## src/rtl/ifu_fetch_ctrl.sv

```systemverilog
// Instruction-fetch sequencer: owns the fetch PC, drives the npc mux, issues
// single-outstanding imem reads and buffers instructions for decode.
//
// state | meaning
// ------+---------------------------------------------------------------
// IDLE  | just out of reset, no request yet
// REQ   | presenting pc_q to imem (when aligned and decode can take data)
// WAIT  | one fetch outstanding, waiting for rvalid (kill marks wrong path)
// HOLD  | output buffer full and blocked, returned word parked in skid
// ERR   | misaligned fetch seen; terminal until reset
module ifu_fetch_ctrl #(
  parameter logic [31:0] RESET_PC = 32'h0000_3000
) (
  input  logic        clk,
  input  logic        reset,
  input  logic        redirect_valid,
  input  logic [1:0]  redirect_sel,
  input  logic [31:0] redirect_pc,
  input  logic [15:0] redirect_offset,
  input  logic [25:0] redirect_index,
  input  logic [31:0] redirect_reg,
  output logic [31:0] npc_pc,
  output logic [1:0]  npc_sel,
  output logic [15:0] npc_offset,
  output logic [25:0] npc_irrelative,
  output logic [31:0] npc_register,
  input  logic [31:0] npc_next,
  output logic        imem_req,
  output logic [31:0] imem_addr,
  input  logic        imem_gnt,
  input  logic        imem_rvalid,
  input  logic [31:0] imem_rdata,
  output logic        if_valid,
  output logic [31:0] if_instr,
  output logic [31:0] if_pc,
  input  logic        id_ready,
  output logic        fetch_err,
  output logic [31:0] err_pc
);

  typedef enum logic [2:0] {
    S_IDLE,
    S_REQ,
    S_WAIT,
    S_HOLD,
    S_ERR
  } state_t;

  state_t      state;
  logic [31:0] pc_q;
  logic [31:0] fetch_pc;
  logic        kill;
  logic        skid_valid;
  logic [31:0] skid_instr;
  logic [31:0] skid_pc;
  logic        pc_aligned;
  logic        gnt_ok;

  // All PC arithmetic lives in npc; this block only selects what npc computes.
  always_comb begin
    npc_sel        = 2'd0;
    npc_pc         = pc_q;
    npc_offset     = 16'd0;
    npc_irrelative = 26'd0;
    npc_register   = 32'd0;
    if (redirect_valid) begin
      npc_sel        = redirect_sel;
      npc_pc         = redirect_pc;
      npc_offset     = redirect_offset;
      npc_irrelative = redirect_index;
      npc_register   = redirect_reg;
    end
  end

  assign pc_aligned = (pc_q[1:0] == 2'b00);
  assign imem_req   = (state == S_REQ) && pc_aligned && (!if_valid || id_ready);
  assign imem_addr  = pc_q;
  assign gnt_ok     = imem_req && imem_gnt;

  always_ff @(posedge clk or posedge reset) begin
    if (reset) begin
      state      <= S_IDLE;
      pc_q       <= RESET_PC;
      fetch_pc   <= RESET_PC;
      kill       <= 1'b0;
      if_valid   <= 1'b0;
      if_instr   <= 32'd0;
      if_pc      <= 32'd0;
      skid_valid <= 1'b0;
      skid_instr <= 32'd0;
      skid_pc    <= 32'd0;
      fetch_err  <= 1'b0;
      err_pc     <= 32'd0;
    end else begin
      // Redirect flushes the decode buffer; otherwise it drains on consume.
      if (redirect_valid && state != S_ERR)
        if_valid <= 1'b0;
      else if (id_ready)
        if_valid <= 1'b0;

      case (state)
        S_IDLE: state <= S_REQ;

        S_REQ: begin
          if (!pc_aligned) begin
            fetch_err <= 1'b1;
            err_pc    <= pc_q;
            state     <= S_ERR;
          end else if (gnt_ok) begin
            fetch_pc <= pc_q;
            pc_q     <= npc_next;
            kill     <= redirect_valid;
            state    <= S_WAIT;
          end else if (redirect_valid) begin
            pc_q <= npc_next;
          end
        end

        S_WAIT: begin
          if (redirect_valid) begin
            pc_q <= npc_next;
            kill <= 1'b1;
          end
          if (imem_rvalid) begin
            kill <= 1'b0;
            if (kill || redirect_valid) begin
              state <= S_REQ;
            end else if (!if_valid || id_ready) begin
              if_valid <= 1'b1;
              if_instr <= imem_rdata;
              if_pc    <= fetch_pc;
              state    <= S_REQ;
            end else begin
              skid_valid <= 1'b1;
              skid_instr <= imem_rdata;
              skid_pc    <= fetch_pc;
              state      <= S_HOLD;
            end
          end
        end

        S_HOLD: begin
          if (redirect_valid) begin
            skid_valid <= 1'b0;
            pc_q       <= npc_next;
            state      <= S_REQ;
          end else if (id_ready && skid_valid) begin
            if_valid   <= 1'b1;
            if_instr   <= skid_instr;
            if_pc      <= skid_pc;
            skid_valid <= 1'b0;
            state      <= S_REQ;
          end
        end

        S_ERR: state <= S_ERR;

        default: state <= S_IDLE;
      endcase
    end
  end

endmodule
```

## config.mk

```make
export PLATFORM = ihp-sg13g2
export DESIGN_NAME = ifu_fetch_ctrl
export DESIGN_NICKNAME = d
export VERILOG_FILES = /design/src/rtl/ifu_fetch_ctrl.sv
export SDC_FILE = /design/constraint.sdc
export NUM_CORES = 1
export LEC_CHECK = 0
export ABC_AREA = 1
export BUFFER_PORTS_ARGS = -buffer_cell sg13g2_buf_4
export CORE_MARGIN = 20
export CORE_UTILIZATION = 40
export DETAILED_ROUTE_END_ITERATION = 10
export PLACE_DENSITY = 0.69
export SLEW_MARGIN = 25
export SYNTH_ARGS = -nofsm -noshare
export SYNTH_HDL_FRONTEND = slang
export SYNTH_SLANG_ARGS = --single-unit
```

## constraint.sdc

```tcl
create_clock -name clk -period 4.22 [get_ports clk]
set_clock_uncertainty 0.05 [all_clocks]
set_input_delay 0.422 -clock clk [delete_from_list [all_inputs] [get_ports clk]]
set_output_delay 0.422 -clock clk [all_outputs]
set_load 0.02 [all_outputs]
```

==> results.yml, run 1 <==
die:
  die_h_um: 267
  dieArea_mm2: 0.0715
  rows: 59
  dieWidth_um: 267
  start_util: 0.408
  taps: 0
  core_mm2: 0.0506
  io_pins: 417
setup_path:
  r2r_cells: 11
  worstPathArrival_ps: 1930
  path_class: "primary input to output pin"
  crit_path_max_fanout: 8
  worstPathRequired_ps: 3750
  setup.worst_path.end_class: "output pin"
  start_kind: "primary input"
detailed_routing:
  routed-wl-metal4_um: 406
  vias: 10300
  first_iter_violations: 480
  wl_per_cell_um: 27.8
  wl_metal2_mm: 25.4
  viasPerCell: 5.33
  dr.pass1.iters: 4
  drtAntennaViolNets: 0
  wl_metal3_mm: 27.9
  drt_wl_total_mm: 53.7
  drc: 0
sta:
  rsz0062_at_grt: "no"
  period_needed_ps: 2400
  fin_crit_sh: 0.568
  tightest_slew_ps: 384
  tns_ps: 0
  setup_viol: 0
  hold_violations: 0
  slew_headroom: 0.847
  drv_fanout: 0
  slew_viol_final: 0
  timing.fmax_mhz: 417
  hold_ws_ps: 236
status:
  status: "finished clean"
synth:
  synth_common_cells: "nand2_1 (355), dfrbpq_1 (231), inv_1 (179)"
  synth_cell_type_count: 24
  syn_inst: 1404
  synth.top_cell.area_share: 0.547
  syn_area_mm2: 0.0207
  synth.largest_area_cell: "dfrbpq_1"
  yosysMostFrequentCell: "nand2_1"
  synth-main-ff-cell: "dfrbpq_1"
  synth_seq_cells: 231
  ys_warn_count: 1
  synthTopCellsByArea: "dfrbpq_1 (55%), nand2_1 (12%), a21oi_1 (6.8%)"
  avgSynthCellArea_um2: 14.7
  synth_nets: 1582
  ys_seq_area_frac: 0.547
cells_and_area:
  area_growth_pct: 38.2
  nNetsFinal: 2111
  fill_cells: 2787
  final_layout_size_suffix_gt1_frac: 0.243
  n_antenna_cell: 0
  stdcell_count: 1935
global_routing:
  grt_max_degree: 9
  grt_use_metal2: 0.211
  grt_overflow: 0
  busiest_layer: "Metal2"
  antenna_found_initial: 0
  metal4_usage: 0
  grt_use_total: 0.0973
  grt_pass1_wl_mm: 80.0
  first_global_vias: 11100
  grtUsagemetal3: 0.180
pwr:
  switching_share: 0.274
  seqPwrFrac: 0.491
  p_sw_mw: 2.38
  pwr-share-comb: 0.292
  clkPwrFrac: 0.217
  p_per_area_mw_per_mm2: 304
  ir_worst_vdd_mv: 3.43
  p_int_mw: 6.32
  p_leak_nw: 1600
clock_network:
  clk_latency_ps: 290
  cts_root_buffer: "buf_8"
  clk_path_buf_depth: 3
  cts_made_buffers: 38
  clock_sinks: 231
  post-cts-setup-buffers: 0
  clkSlewWorstSetupHoldPaths_ps: 20
  htreeDepth: 3
  cts_hold_buf: 0
  tritoncts: "done"
  ctsResizeCount: 0
run:
  drv_cap: 0
placement:
  gp_congestion: 0.673
  dp_hpwl_mm: 45.9
  post-place-cells: 1893
  io_buffers: 416
hold_path:
  hold_depth: 2
  hold_class: "flop to flop"
[cell type report]
cell class                      count  area [µm²]  area share
Inverter                          184        1020      0.0355
Timing Repair Buffer              585        7260       0.254
Clock buffer                       41        1660      0.0582
Sequential cell                   231       11300       0.396
Multi-Input combinational cell    893        7320       0.256
Clock inverter                      1        5.44    0.000190
[kinds of logic after synthesis]
group	after synthesis	share of synthesized area
muxes	1	0.000877
AOI/OAI and AO/OA	290	0.133
buffers and inverters	280	0.0990
and+or+nand+nor	602	0.220
DFF	231	0.547
[sequential cells by signal (all words and copies together) (netlist names), 3 cells and up]
signal / count
if_pc: 32
skid_instr: 32
state: 3
skid_pc: 32
imem_addr: 32
if_instr: 32
fetch_pc: 32
err_pc: 32
[layer usage]
metal,vias up,part of all wire
Metal1,5643,-
Metal2,4583,0.47
Metal3,90,0.52
Metal4,0,0.0076
Metal5,-,0
[worst max-delay path: stages]
cell and delay, ps:
buf_4 90, buf_1 160, buf_1 190, buf_1 170, buf_1 160, buf_1 150
buf_1 150, buf_1 180, nand2_1 90, inv_1 50, buf_4 100
[cell usage in the layout, fill, tap and decap left out]
cell type / count
nor3_2: 1
buf_4: 416
nand2b_1: 3
o21ai_1: 104
buf_8: 9
nor2_2: 4
buf_1: 169
dfrbpq_1: 231
buf_16: 32
a21o_1: 30
mux2_1: 1
nand3_1: 69
nor2_1: 161
a21oi_1: 155
nor4_2: 1
inv_1: 179
nand2_2: 2
a22oi_1: 1
nand2_1: 355
inv_4: 1
nor2b_1: 1
inv_2: 5
nand4_1: 1
nor3_1: 4
[path summary, 6_finish.rpt]
path / slack [ps] / endpoint / startpoint
max: 1820 / npc_register[30] / redirect_valid
min: 240 / fetch_pc[16] / fetch_pc[16]
max reg2reg: 2150 / if_instr[31] / state[1]
min reg2reg: 240 / fetch_pc[16] / fetch_pc[16]
max in group asynchronous: 2620 / err_pc[11] / reset
min in group asynchronous: 360 / skid_pc[24] / reset
[power by group through the flow]
stage	Clock (mW)	Sequential (mW)	Combinational (mW)
final	1.89	4.27	2.54
after global routing	1.99	4.33	2.80
after CTS	1.91	4.28	2.57
after detailed placement	0	4.29	2.57
after global placement	0	4.29	2.53
after floorplan	0	4.50	1.06
[through the flow]
stage / area, µm² / worst slack (ps) / utilization / power (mW)
after global placement: 26900 / 1920 / 0.532 / 6.82
after CTS: 28600 / 1830 / 0.565 / 8.76
final: 28600 / 1820 / 0.565 / 8.70
after floorplan: 20700 / 1560 / - / 5.56
after global routing: 28600 / 1680 / 0.565 / 9.12
after detailed placement: 26900 / 1830 / 0.532 / 6.86
(Power assumes the default switching activity.)
==> run 2, diff against run 1 <==
clock period = 1.95 ns   (was 4.22 ns; I/O delays follow)
==> run 2 against run 1 <==
Clock power grew 120%. Die area is the same. Utilization increased by 0.42 points. Sequential power rose by 120%. Register-to-register slack lost 1800 ps. Design area up 0.74%. Worst hold slack got worse by 200 ps. Flip-flop and latch count did not move. Largest cell class unchanged. Largest power group unchanged. Highest routed layer unchanged.
==> results.yml, run 2 (synthesis results as in run 1) <==
detailed_routing:
  wl_per_cell_um: 28.0
  drtAntennaViolNets: 0
  drt_wl_total_mm: 54.7
  first_iter_violations: 441
  dr.pass1.iters: 4
  viasPerCell: 5.37
  drc: 0
  vias: 10500
setup_path:
  crit_chain: "inv_2, nor2_2, nand2_1, o21ai_1, nand2_1, buf_8, buf_4, buf_1, nand2_1, nand2_1"
  worst-path-buf-inv: 4
  path_class: "flop to flop"
  critPathMaxStageDelay_ps: 270
  worstPathArrival_ps: 1720
  cp_slowest_cell: "nand2_1"
  start_kind: "flop"
  worstPathRequired_ps: 2070
  crit_family: "simple AND/OR/NAND/NOR gates"
  path_common_cell: "nand2_1"
  crit_path_max_fanout: 8
  setup.worst_path.end_class: "flop"
clock_network:
  cts_root_buffer: "buf_8"
  clk_path_buf_depth: 3
  htreeDepth: 3
  post-cts-setup-buffers: 0
  clk_latency_ps: 290
  cts_made_buffers: 38
  clock_sinks: 231
  tritoncts: "done"
  clkSlewWorstSetupHoldPaths_ps: 30
  cts_hold_buf: 2
  ctsResizeCount: 0
sta:
  slew_headroom: 0.892
  hold_violations: 0
  drv_fanout: 0
  rsz0062_at_grt: "no"
  tightest_slew_ps: 271
  setup_viol: 0
  period_needed_ps: 1600
  slew_viol_final: 0
  fin_crit_sh: 0.822
  timing.fmax_mhz: 624
  tns_ps: 0
cells_and_area:
  mostFrequentLayoutCell: "buf_4"
  area_growth_pct: 39.2
  final_cell_mix: "buf_4 (417), nand2_1 (355), dfrbpq_1 (231), inv_1 (179), buf_1 (177)"
  final_layout_size_suffix_gt1_frac: 0.246
  stdcell_count: 1954
  fin_area_mm2: 0.0288
  nNetsFinal: 2130
  fill_cells: 2762
  n_antenna_cell: 0
status:
  status: "finished clean"
global_routing:
  antenna_found_initial: 0
  grt_use_total: 0.0991
  grt_pass1_wl_mm: 81.4
  grt_use_metal2: 0.215
  grtUsagemetal3: 0.182
  grt_overflow: 0
  first_global_vias: 11200
  grt_max_degree: 9
  metal4_usage: 0.00168
  busiest_layer: "Metal2"
placement:
  place_area_mm2: 0.0271
  post-place-cells: 1910
  dp_hpwl_mm: 46.5
  io_buffers: 416
  gp_congestion: 0.667
die:
  core_mm2: 0.0506
  dieWidth_um: 267
  start_util: 0.408
  rows: 59
  die_h_um: 267
  io_pins: 417
  taps: 0
  dieArea_mm2: 0.0715
pwr:
  total_power_mw: 18.9
  p_per_area_mw_per_mm2: 657
  p_leak_nw: 1590
  ir_worst_vdd_mv: 15.2
run:
  drv_cap: 0
hold_path:
  hold_class: "primary input to flop"
run 2: cell count changes in the layout (fill, tap and decap cells not counted), moves of 2 or more:
cell / change
buf_2: +6
buf_1: +8
dlygate4sd3_1: +2
buf_8: +2
run 2: cell type report:
cell class	instances	area, µm²	share of cell area
clock buffer	41	1660	0.0578
multi-input combinational	893	7320	0.254
inverter	184	1020	0.0354
timing repair buffer	604	7470	0.259
clock inverter	1	5.44	0.000189
sequential	231	11300	0.393
run 2: worst min-delay path, delay by kind of cell:
family	cells	cell delay, ps
buffers and inverters	1	60
AO/OA/AOI/OAI	1	50
AND/OR/NAND/NOR	1	40
run 2: final timing paths:
path | slack [ps] | cells after the start | endpoint | from
worst max-delay path | 350 | 10 | if_instr[20] | state[1]
worst max register to register | 350 | 10 | if_instr[20] | state[1]
worst min-delay path | 30 | 3 | imem_addr[11] | npc_next[11]
min in group asynchronous | 200 | 3 | skid_pc[12] | reset
worst min register to register | 240 | 2 | if_instr[12] | if_instr[12]
max in group asynchronous | 1100 | 5 | skid_pc[31] | reset
run 2: metrics by stage:
| step | setup slack [ps] | util | hold slack (ps) |
|---|---|---|---|
| 2_1_floorplan | 481 | - | 216 |
| 3_3_place_gp | 400 | 0.535 | 228 |
| 3_5_place_dp | 337 | 0.535 | 231 |
| 4_1_cts | 345 | 0.569 | 7.92 |
| 5_1_grt | 180 | 0.569 | 0.862 |
| 6_report | 347 | 0.569 | 31.2 |
run 2: routing by layer:
| layer | wire length, µm | up-vias |
|---|---|---|
| Metal5 | 0 | - |
| Metal3 | 28400 | 113 |
| Metal1 | - | 5671 |
| Metal2 | 25500 | 4702 |
| Metal4 | 802 | 0 |
run 2: power breakdown:
part / switching [mW] / internal (mW)
logic: 3.15 / 2.41
clock network: 1.40 / 2.72
registers: 0.691 / 8.55
==> run 3, diff against run 2 <==
clock period = 1.4 ns   (was 1.95 ns; I/O delays follow)
==> run 3 against run 2 <==
Clock power is 39% higher. Via count increased by 2.1%. Utilization is 2.9 points higher. Flip-flop and latch count is the same. First-iteration DRC count down 6.3%. Worst hold slack lost 1.7 ps. Global-route usage up 0.21 points. Critical endpoint is now if_pc[26]. Sequential power increased by 40%. Power rose by 41%. Count of clock-buffer cells in the layout is the same. Wire length rose by 2.4%. Critical path type unchanged.
==> results.yml, run 3 (synthesis results as in run 1) <==
clock_network:
  clk_path_buf_depth: 3
  clock_sinks: 231
  htreeDepth: 3
  clkSlewWorstSetupHoldPaths_ps: 20
  tritoncts: "done"
  cts_made_buffers: 38
  clk_latency_ps: 290
  cts_root_buffer: "buf_8"
sta:
  slew_headroom: 0.902
  tns_ps: 0
  timing.fmax_mhz: 767
  fin_crit_sh: 0.932
  period_needed_ps: 1300
  slew_viol_final: 0
  setup_viol: 0
  rsz0062_at_grt: "no"
  hold_violations: 0
  drv_fanout: 0
  tightest_slew_ps: 246
detailed_routing:
  viasPerCell: 5.26
  wl_per_cell_um: 27.5
  drtAntennaViolNets: 0
  drt_wl_total_mm: 56.0
  first_iter_violations: 413
  dr.pass1.iters: 4
  vias: 10700
  drc: 0
placement:
  gp_congestion: 0.710
  dp_hpwl_mm: 45.9
  io_buffers: 416
run:
  drv_cap: 0
cells_and_area:
  mostFrequentLayoutCell: "buf_4"
  nNetsFinal: 2213
  final_cell_mix: "buf_4 (427), nand2_1 (353), dfrbpq_1 (230), inv_1 (179), nor2_1 (161)"
  fill_cells: 2644
  seqCellArea_mm2: 0.0113
  n_antenna_cell: 0
  final_layout_size_suffix_gt1_frac: 0.268
  area_growth_pct: 46.4
  multi_input_area_mm2: 0.00733
die:
  rows: 59
  start_util: 0.408
  dieWidth_um: 267
  taps: 0
  io_pins: 417
  dieArea_mm2: 0.0715
  die_h_um: 267
  core_mm2: 0.0506
status:
  status: "finished clean"
pwr:
  ir_worst_vdd_mv: 16.3
  p_per_area_mw_per_mm2: 882
  total_power_mw: 26.7
  p_leak_nw: 1530
global_routing:
  grt_use_total: 0.101
  grt_pass1_wl_mm: 83.6
  grt_max_degree: 9
  grt_overflow: 0
  first_global_vias: 11500
  antenna_found_initial: 0
setup_path:
  crit_path_max_fanout: 8
  setup.worst_path.end_class: "flop"
  path_class: "flop to flop"
  start_kind: "flop"
  worstPathRequired_ps: 1520
  worstPathArrival_ps: 1420
hold_path:
  hold_class: "primary input to flop"
==> run 3: changes by cell type in the layout (fill, tap and decap cells not counted) <==
cell           change
buf_1             -36
buf_2             +39
buf_4             +10
buf_8             +12
dfrbpq_1           -1
dfrbpq_2           +1
dlygate4sd3_1     +58
inv_4              -1
inv_8              +1
nand2_1            -2
nand2_2            +2
nor3_1             -1
nor3_2             +1
==> run 3: timing repair <==
item | in CTS | in global routing
pin swaps | 0 | 3
hold buffers | 59 | 1
resized for setup | 1 | 13
setup buffers | 0 | 5
hold endpoints to repair | 59 | 1
endpoints found under the setup margin | 1 | 107
==> run 3: layout make-up <==
cell class,count,share of cell area
Clock buffer,41,0.0549
Clock inverter,1,0.000180
Inverter,184,0.0339
Multi-Input combinational cell,893,0.242
Sequential cell,231,0.374
Timing Repair Buffer,687,0.295
==> run 3: path summary, 6_finish.rpt <==
check                               from       endpoint  slack (ps)  cells after the start
setup / recovery                state[1]      if_pc[26]         100                      8
min in group asynchronous          reset  imem_addr[27]         150                      3
hold reg to reg               skid_pc[4]     skid_pc[4]         240                      2
hold / removal             imem_rdata[2]  skid_instr[2]          30                      3
max in group asynchronous          reset      if_pc[24]         780                      5
setup reg to reg                state[1]      if_pc[26]         100                      8
==> run 3: routing by layer <==
metal | GRT usage | routed length, µm | part of all wire | vias to the layer above
Metal4 | 0 | 646 | 0.012 | 0
Metal5 | 0 | 0 | 0 | -
Metal2 | 0.220 | 26500 | 0.47 | 4729
Metal1 | - | - | - | 5860
Metal3 | 0.187 | 28900 | 0.52 | 120
==> run 3: worst max-delay path, cell delays in order (launching register included) <==
cell,delay (ps)
dfrbpq_1,230
inv_2,50
nor2_2,90
nand2_2,80
o21ai_1,150
buf_2,180
buf_1,150
nand3_1,140
nand2_1,60
==> run 3: where the power goes <==
group	switching [mW]	internal (mW)
Sequential	0.963	11.9
Clock	1.94	3.79
Combinational	4.40	3.71
==> run 3: stage by stage <==
stage	utilization	hold WS (ps)	worst slack [ps]	instances	cell area (µm²)
floorplan	-	191	287	1404	20700
global placement	0.544	228	47.1	1930	27600
detailed placement	0.544	231	25.6	1930	27600
CTS	0.596	1.11	21.5	2031	30200
global route	0.598	0.820	3.54	2037	30300
finish	0.598	29.4	95.7	2037	30300
